===== config.mk =====
export PLATFORM = ihp-sg13g2
export DESIGN_NAME = div_seq
export DESIGN_NICKNAME = d
export VERILOG_FILES = /design/src/rtl/div_seq_pkg.sv /design/src/rtl/div_step.sv /design/src/rtl/div_seq.sv
export SDC_FILE = /design/constraint.sdc
export NUM_CORES = 1
export LEC_CHECK = 0
export BUFFER_PORTS_ARGS = -buffer_cell sg13g2_buf_2
export CAP_MARGIN = 20
export CORE_MARGIN = 25
export CORE_UTILIZATION = 45
export DETAILED_ROUTE_END_ITERATION = 10
export GPL_TIMING_DRIVEN = 0
export SLEW_MARGIN = 0
export SYNTH_ARGS = -nofsm -noshare
export SYNTH_HDL_FRONTEND = slang
export SYNTH_SLANG_ARGS = --single-unit

===== constraint.sdc =====
create_clock -name clk -period 3.9 [get_ports clk]
set_input_delay 0.78 -clock clk [delete_from_list [all_inputs] [get_ports clk]]
set_output_delay 0.78 -clock clk [all_outputs]
set_load 0.02 [all_outputs]

===== src/rtl/div_seq_pkg.sv =====
// Shared definitions for the sequential integer divider: default widths,
// controller state encodings and the divide-by-zero result fill value.
package div_seq_pkg;

    localparam int DW_DEFAULT  = 32;
    localparam int BPC_DEFAULT = 1;

    // Controller states, kept as plain constants for legacy tooling.
    localparam logic [1:0] S_IDLE = 2'd0;
    localparam logic [1:0] S_BUSY = 2'd1;
    localparam logic [1:0] S_FIX  = 2'd2;
    localparam logic [1:0] S_DONE = 2'd3;

    // Divide-by-zero: every quotient bit is set, remainder is the raw dividend.
    localparam logic DIV0_Q_FILL = 1'b1;

endpackage


===== src/rtl/div_step.sv =====
// Combinational radix-2 restoring divider slice: BITS_PER_CYCLE chained
// shift / trial-subtract steps over {partial remainder, dividend shift reg}.
// dvd_out has zeros shifted in; the resolved quotient bits come out on
// q_bits (MSB first) for the caller to merge into the low end.
module div_step
    import div_seq_pkg::*;
#(
    parameter int DW             = DW_DEFAULT,
    parameter int BITS_PER_CYCLE = BPC_DEFAULT
) (
    input  logic [DW-1:0]             rem_in,
    input  logic [DW-1:0]             dvd_in,
    input  logic [DW-1:0]             dsr,
    output logic [DW-1:0]             rem_out,
    output logic [DW-1:0]             dvd_out,
    output logic [BITS_PER_CYCLE-1:0] q_bits
);

    logic [DW-1:0] rem_v;
    logic [DW-1:0] dvd_v;
    logic [DW:0]   shifted;
    logic          ge;

    // Chain the restoring steps; the partial remainder stays below the divisor,
    // so the shifted value needs one extra bit but the difference fits DW bits.
    always_comb begin
        rem_v   = rem_in;
        dvd_v   = dvd_in;
        shifted = '0;
        ge      = 1'b0;
        q_bits  = '0;
        for (int i = 0; i < BITS_PER_CYCLE; i++) begin
            shifted = {rem_v, dvd_v[DW-1]};
            ge      = (shifted >= {1'b0, dsr});
            rem_v   = ge ? (shifted[DW-1:0] - dsr) : shifted[DW-1:0];
            dvd_v   = {dvd_v[DW-2:0], 1'b0};
            q_bits[BITS_PER_CYCLE-1-i] = ge;
        end
        rem_out = rem_v;
        dvd_out = dvd_v;
    end

endmodule


===== src/rtl/div_seq.sv =====
// Iterative divider for DIV.W/DIV.WU/MOD.W/MOD.WU sitting in EX0. Operands are
// latched as magnitudes, reduced by div_step, then signs are applied in FIX.
// div_ready holds the EX0/EX1 buffer until the result registers are written.
module div_seq
    import div_seq_pkg::*;
#(
    parameter int DW             = DW_DEFAULT,
    parameter int BITS_PER_CYCLE = BPC_DEFAULT
) (
    input  logic          clk,
    input  logic          rst,
    input  logic          flush,
    input  logic          issue_valid,
    input  logic          op_signed,
    input  logic [DW-1:0] dividend,
    input  logic [DW-1:0] divisor,
    input  logic          ex_advance,
    output logic          div_ready,
    output logic          busy,
    output logic [DW-1:0] quotient,
    output logic [DW-1:0] remainder
);

    localparam int               CNT_W    = $clog2(DW) + 1;
    localparam logic [CNT_W-1:0] CNT_STEP = CNT_W'(BITS_PER_CYCLE);
    localparam logic [CNT_W-1:0] CNT_LAST = CNT_W'(DW - BITS_PER_CYCLE);

    if (!(BITS_PER_CYCLE == 1 || BITS_PER_CYCLE == 2 || BITS_PER_CYCLE == 4) ||
        (DW % BITS_PER_CYCLE) != 0) begin : g_bad_param
        $error("div_seq: BITS_PER_CYCLE must be 1, 2 or 4 and divide DW");
    end

    // Magnitude of a two's-complement operand; INT_MIN maps to 2^(DW-1).
    function automatic logic [DW-1:0] abs_val(input logic signed [DW-1:0] v,
                                              input logic en);
        return (en && v < 0) ? DW'(-v) : DW'(v);
    endfunction

    // Conditional two's-complement negation with natural wrap.
    function automatic logic [DW-1:0] apply_sign(input logic [DW-1:0] v,
                                                 input logic neg);
        return neg ? DW'(-v) : v;
    endfunction

    logic [1:0]          state;
    logic [CNT_W-1:0]    cnt;
    logic [DW-1:0]       rem_r;
    logic [DW-1:0]       dvd_r;
    logic [DW-1:0]       dsr_r;
    logic                sign_q;
    logic                sign_r;
    logic                div0;
    logic [DW-1:0]       step_rem;
    logic [DW-1:0]       step_dvd;
    logic [BITS_PER_CYCLE-1:0] step_q;
    logic                accept;

    assign accept    = (state == S_IDLE) && issue_valid && !flush;
    assign div_ready = (state == S_DONE);
    assign busy      = (state == S_BUSY);

    div_step #(
        .DW             (DW),
        .BITS_PER_CYCLE (BITS_PER_CYCLE)
    ) u_step (
        .rem_in  (rem_r),
        .dvd_in  (dvd_r),
        .dsr     (dsr_r),
        .rem_out (step_rem),
        .dvd_out (step_dvd),
        .q_bits  (step_q)
    );

    // Controller, iteration counter and architectural result registers.
    always_ff @(posedge clk) begin
        if (rst) begin
            state     <= S_IDLE;
            cnt       <= '0;
            quotient  <= '0;
            remainder <= '0;
        end else if (flush) begin
            state <= S_IDLE;
        end else begin
            case (state)
                S_IDLE: begin
                    if (issue_valid) begin
                        cnt   <= '0;
                        state <= (divisor == '0) ? S_FIX : S_BUSY;
                    end
                end
                S_BUSY: begin
                    cnt <= cnt + CNT_STEP;
                    if (cnt == CNT_LAST) begin
                        state <= S_FIX;
                    end
                end
                S_FIX: begin
                    if (div0) begin
                        quotient  <= {DW{DIV0_Q_FILL}};
                        remainder <= dvd_r;
                    end else begin
                        quotient  <= apply_sign(dvd_r, sign_q);
                        remainder <= apply_sign(rem_r, sign_r);
                    end
                    state <= S_DONE;
                end
                S_DONE: begin
                    // A same-cycle issue_valid still belongs to this instruction.
                    if (ex_advance) begin
                        state <= S_IDLE;
                    end
                end
                default: state <= S_IDLE;
            endcase
        end
    end

    // Operand capture and shift-subtract datapath; stale contents are harmless
    // because the controller never consumes them outside a live operation.
    always_ff @(posedge clk) begin
        if (accept) begin
            sign_q <= op_signed && (dividend[DW-1] ^ divisor[DW-1]);
            sign_r <= op_signed && dividend[DW-1];
            div0   <= (divisor == '0);
            dvd_r  <= (divisor == '0) ? dividend : abs_val(dividend, op_signed);
            dsr_r  <= abs_val(divisor, op_signed);
            rem_r  <= '0;
        end else if (state == S_BUSY) begin
            rem_r <= step_rem;
            dvd_r <= step_dvd | {{(DW-BITS_PER_CYCLE){1'b0}}, step_q};
        end
    end

endmodule


# After elaboration in Yosys (flattened, before gate mapping)

Cells that the tools add are included.
W data, S select, Z words.

Memory bits (writable): 0
ROM bits: 0
Bits in latches: 0
Bits in registers: 171
Output and inout bits: 66
Bits of input ports: 70
Memories kept: 0

Shift-type cells: 0
Divide/modulo/power cells: 0
Eq/ne operators: 7
Reduce and logical (&&, ||, !) cells: 15
Add/sub/neg operators: 6
Order comparisons: 3
Multiplexer cells: 17
Bitwise gates (word level): 3
$mul: 0

Operator list:

| cell                  | count |
|---|---|
| $mux W32              | 10 |
| $neg A32 Y32          | 4 |
| $lt A32 B1 Y1 const B | 2 |
| $ge A33 B32 Y1        | 1 |
| $logic_not A32 Y1     | 1 |
| $or A32 B1 Y32        | 1 |
| $sub A32 B32 Y32      | 1 |
| $pmux W6 S2           | 1 |
| $mux W2               | 4 |
| $pmux W2 S4           | 1 |
| $add A6 B1 Y6 const B | 1 |
| $eq A6 B5 Y1 const B  | 1 |
| $logic_and A1 B1 Y1   | 6 |
| $mux W6               | 1 |
| $reduce_and A3 Y1     | 2 |
| $eq A2 B2 Y1 const B  | 2 |
| $ne A2 B2 Y1 const B  | 2 |
| $reduce_bool A2 Y1    | 2 |
| $eq A2 B1 Y1 const B  | 1 |
| $logic_not A2 Y1      | 1 |
| $ne A2 B1 Y1 const B  | 1 |
| $reduce_and A2 Y1     | 1 |
| $reduce_or A2 Y1      | 1 |
| $logic_not A1 Y1      | 1 |
| other kinds (2)       | 2 |

# Depth between registers and ports, before layout

Depth after elaboration: 5
Mapped depth: 17
Depth with buffers taken out: 13

# Modules after synthesis

Synthesis repeated with hierarchy kept, for this count alone.

Cells, all modules: 1707
Area, all modules: 23564.9 um^2

Modules (own cells, without submodules):

| module   | sequential area each (um^2) | instances | area an instance (um^2) | cells each |
|---|---|---|---|---|
| div_seq  | 8377.1                      | 1         | 18591.7                 | 1233 |
| div_step | 0.0                         | 1         | 4973.2                  | 474 |

# Least setup slack after synthesis

Ideal clock, no wire load.

Kind: in2reg
Start: input port divisor[1]
End: register dvd_r[26]
Data required time: 3772 ps
Data arrival time: 2839 ps
Stages on the path: 16
Path slack: 933 ps
Library setup time: 128 ps
Path through: or4_1 -> or4_1 -> nor4_2 -> and4_1 -> and4_1 -> nand3_1 -> or4_1 -> buf_4 -> nor4_2 -> nand3b_1 -> buf_4 -> nor2b_2 -> buf_8 -> o21ai_1 -> xor2_1 -> a21oi_1

Word-level cells in the longest chain between the ends: 3

Ends and longest elaborated chain:

| element              | line           | text |
|---|---|---|
| from (decl)          | div_seq.sv:16  | `input logic [DW-1:0] divisor,` |
| $logic_not A32 Y1    | div_seq.sv:125 | `dvd_r <= (divisor == '0) ? dividend : abs_val(dividend, op_signed);` |
| $mux W32             | div_seq.sv:125 |  |
| $mux W32             | div_seq.sv:121 | `if (accept) begin` |
| to (signal assigned) | div_seq.sv:125 |  |
| to (signal assigned) | div_seq.sv:130 | `dvd_r <= step_dvd \| {{(DW-BITS_PER_CYCLE){1'b0}}, step_q};` |
| to (decl)            | div_seq.sv:48  | `logic [DW-1:0] dvd_r;` |

Every way passes these cells.
A chain may end at the register's enable or synchronous reset.

# Worst setup path after layout

Start: input port divisor[1]
End: register dvd_r[12]

Same word-level chain as after synthesis.

==> run_results.csv <==
group,metric,value,unit
clock_tree,path_clk_slew,0.03,ns
finish,nets,2045,
grt,antenna_found_initial,0,
placed_design,place_congestion,0.5199,
worst_setup_path,cpPeakStageDelay,0.25,ns
worst_setup_path,critical_path.slowest_cell,"or4_1",
power_and_ir_drop,power,6.073,mW
detailed_routing,routed_wl,50.77,mm
die,core,0.04675,sq mm
die,fp-row-count,57,
worst_setup_path,end_kind,"register",
timing,relSlewSlack,0.8288,
job,drv_cap,0,
worst_setup_path,cp.required,4.14,ns
placed_design,post-place-ws,0.1502,ns
detailed_routing,drc,0,
detailed_routing,drt_iter0_drc,701,
timing,final_hold_viol_count,0,
synth,yosysSeqAreaShare,0.3925,
worst_setup_path,startpoint_type,"input port",
timing,drv_fanout,1,
synth,syn_avg_cell_area,13.83,sq um
worst_setup_path,cp.buffers_inverters,5,
die,tap_cells,0,
timing,finalSetupViolCount,0,
grt,grt_use_total,0.09223,
clock_tree,h-tree-depth,5,
die,die_area,0.07171,sq mm
power_and_ir_drop,power_density,234.3,mW/mm^2
finish,area_growth,21.41,%
synth,synth_area,0.02134,sq mm
timing,finalWorstSetupSlack,0.5437,ns
worst_setup_path,worstPathCellList,"buf_2 -> or4_1 -> or4_1 -> nor4_2 -> and4_1 -> and4_1 -> nand3_1 -> or4_1 -> buf_4 -> nor4_2 -> nand3b_1 -> buf_4 -> nor2b_2 -> buf_8 -> buf_1 -> o21ai_1 -> xor2_1 -> a21oi_1",
power_and_ir_drop,ir_drop,10.09,mV
die,die_w,267.8,um
timing,fmax,0.2979,GHz
timing,skew,0.01209,ns
worst_setup_path,worst_path_most_repeated_cell,"or4_1",
hold_path,hold_class,"reg -> reg",
synth,syn_inst,1543,
detailed_routing,vias,11420,
worst_setup_path,path_max_fanout,8,
synth,synthFlopType,"dfrbpq_1",
finish,fillers,2724,
clock_tree,cts_tree,"done",
grt,first_global_vias,11230,
finish,drive_gt1_frac,0.1003,
grt,grt_overflow_total,0,
clock_tree,cts.sinks,171,
placed_design,dp_hpwl,42.12,mm
clock_tree,cts_setup_buffers,0,
worst_setup_path,critPathTopFamily,"simple AND/OR/NAND/NOR gates",
timing,final.setup.tns,0,ns
timing,rsz0062_at_grt,"false",
synth,synth_warnings,1,
clock_tree,cts_max_path_buffers,3,
finish,diodes,0,
timing,min_period,3.356,ns
clock_tree,cts_buffers,49,
die,initial_core_util,0.4566,
placed_design,placed_cell_area,0.02435,sq mm
synth,yosys_register_bits,171,
placed_design,port_buffers,133,
die,io-pin-count,136,
die,dieHeight,267.8,um
clock_tree,insertion_delay,0.38,ns
synth,synth_cell_types,33,
detailed_routing,postRouteAntennaNets,0,
finish,fin_area,0.02592,sq mm
timing,worst_slew_pin_slew,0.4292,ns
detailed_routing,first_pass_iters,5,
finish,utilization,0.5544,
detailed_routing,via_per_inst,5.754,
clock_tree,cts_hold_buf,0,
grt,grt_pass1_wl,77.14,mm
worst_setup_path,arrival,3.60,ns
power_and_ir_drop,leakagePower,1412,nW
worst_setup_path,timing_worst_setup_path_type,"in -> reg",
run_status,outcome,"finished, violations left",
timing,period_share,0.8606,
clock_tree,root_buffer,"buf_8",
clock_tree,cts_resized,0,
detailed_routing,detail_route.wl_per_cell,25.59,um
run_status,violations,"fanout limit",
grt,grt_max_degree,17,
timing,drv_slew,0,
-- Yosys cell counts (42+ instances only) --
master / count / area share
inv_1: 77 / 0.020
xnor2_1: 94 / 0.064
xor2_1: 83 / 0.056
nor2b_1: 42 / 0.018
nor2_1: 107 / 0.036
a21oi_1: 142 / 0.060
o21ai_1: 194 / 0.082
dfrbpq_1: 171 / 0.39
nand2_1: 211 / 0.072
buf_1: 139 / 0.047
-- final timing paths --
check                                   from      endpoint  slack [ns]  depth (start not counted)
worst max-delay path              divisor[1]     dvd_r[12]        0.54                         18
worst min-delay path            remainder[1]  remainder[1]        0.30                          2
worst max register to register     dvd_r[31]     rem_r[25]        1.04                         16
worst min register to register  remainder[1]  remainder[1]        0.30                          2
-- sequential cells by signal, summed over array words and instances, names as in the netlist, 2 cells and up --
| name | count |
|---|---|
| dsr_r | 32 |
| dvd_r | 32 |
| quotient | 32 |
| rem_r | 32 |
| remainder | 32 |
| cnt | 6 |
| state | 2 |
-- stage by stage --
step | std cells | hold slack, ns
detailed placement | 1924 | 0.2919
finish | 1984 | 0.2966
CTS | 1984 | 0.2999
floorplan | 1713 | 0.2722
global route | 1984 | 0.3133
global placement | 1846 | 0.2873
-- placed cells by master, fill, tap and decap left out, types with 24 or more instances in the layout --
| cell | n |
|---|---|
| buf_1 | 217 |
| nand2_1 | 211 |
| o21ai_1 | 194 |
| dfrbpq_1 | 171 |
| tiehi | 171 |
| a21oi_1 | 142 |
| buf_2 | 139 |
| nor2_1 | 107 |
| xnor2_1 | 94 |
| inv_1 | 88 |
| xor2_1 | 83 |
| nor2b_1 | 42 |
| nor3_1 | 34 |
| nand3b_1 | 34 |
| nand2b_1 | 34 |
| buf_8 | 34 |
| a221oi_1 | 34 |
| nand3_1 | 24 |
-- layout make-up --
cell class              count  area (sq um)  area share
clock buffers              49          1504     0.05804
repair buffers            211          1773     0.06840
clock inverters            11         59.88    0.002310
tie cells                 171          1241     0.04789
multi-input cells        1144         11400      0.4398
plain buffers             150          1145     0.04418
inverters                  77         419.1     0.01617
flip-flops and latches    171          8377      0.3233
-- tightest hold or removal path, cell delays in order, from the launching register on --
cell and delay (ns):
dfrbpq_1 0.18, nand2_1 0.03, a21oi_1 0.05
-- routing by layer --
metal	track usage	wire length [um]	part of all wire
Metal2	0.2274	25840	0.51
Metal3	0.1443	22110	0.44
Metal4	0.006178	2825	0.056
Metal5	0	2	0.000039
-- where the power goes --
part           internal [mW]  switching (mW)
clock network           1.23           0.604
registers               2.61          0.0806
logic                  0.647           0.905
-- cell families after synthesis --
group           count (synthesis)  share of synthesized area
other cells                     1                  0.0003400
flops                         171                     0.3925
mux                             5                   0.004250
compound gates                387                     0.1754
buf+inv                       227                    0.07328
xor+xnor                      177                     0.1204
simple gates                  575                     0.2339
No activity file was read; power rests on OpenSTA's default activity.
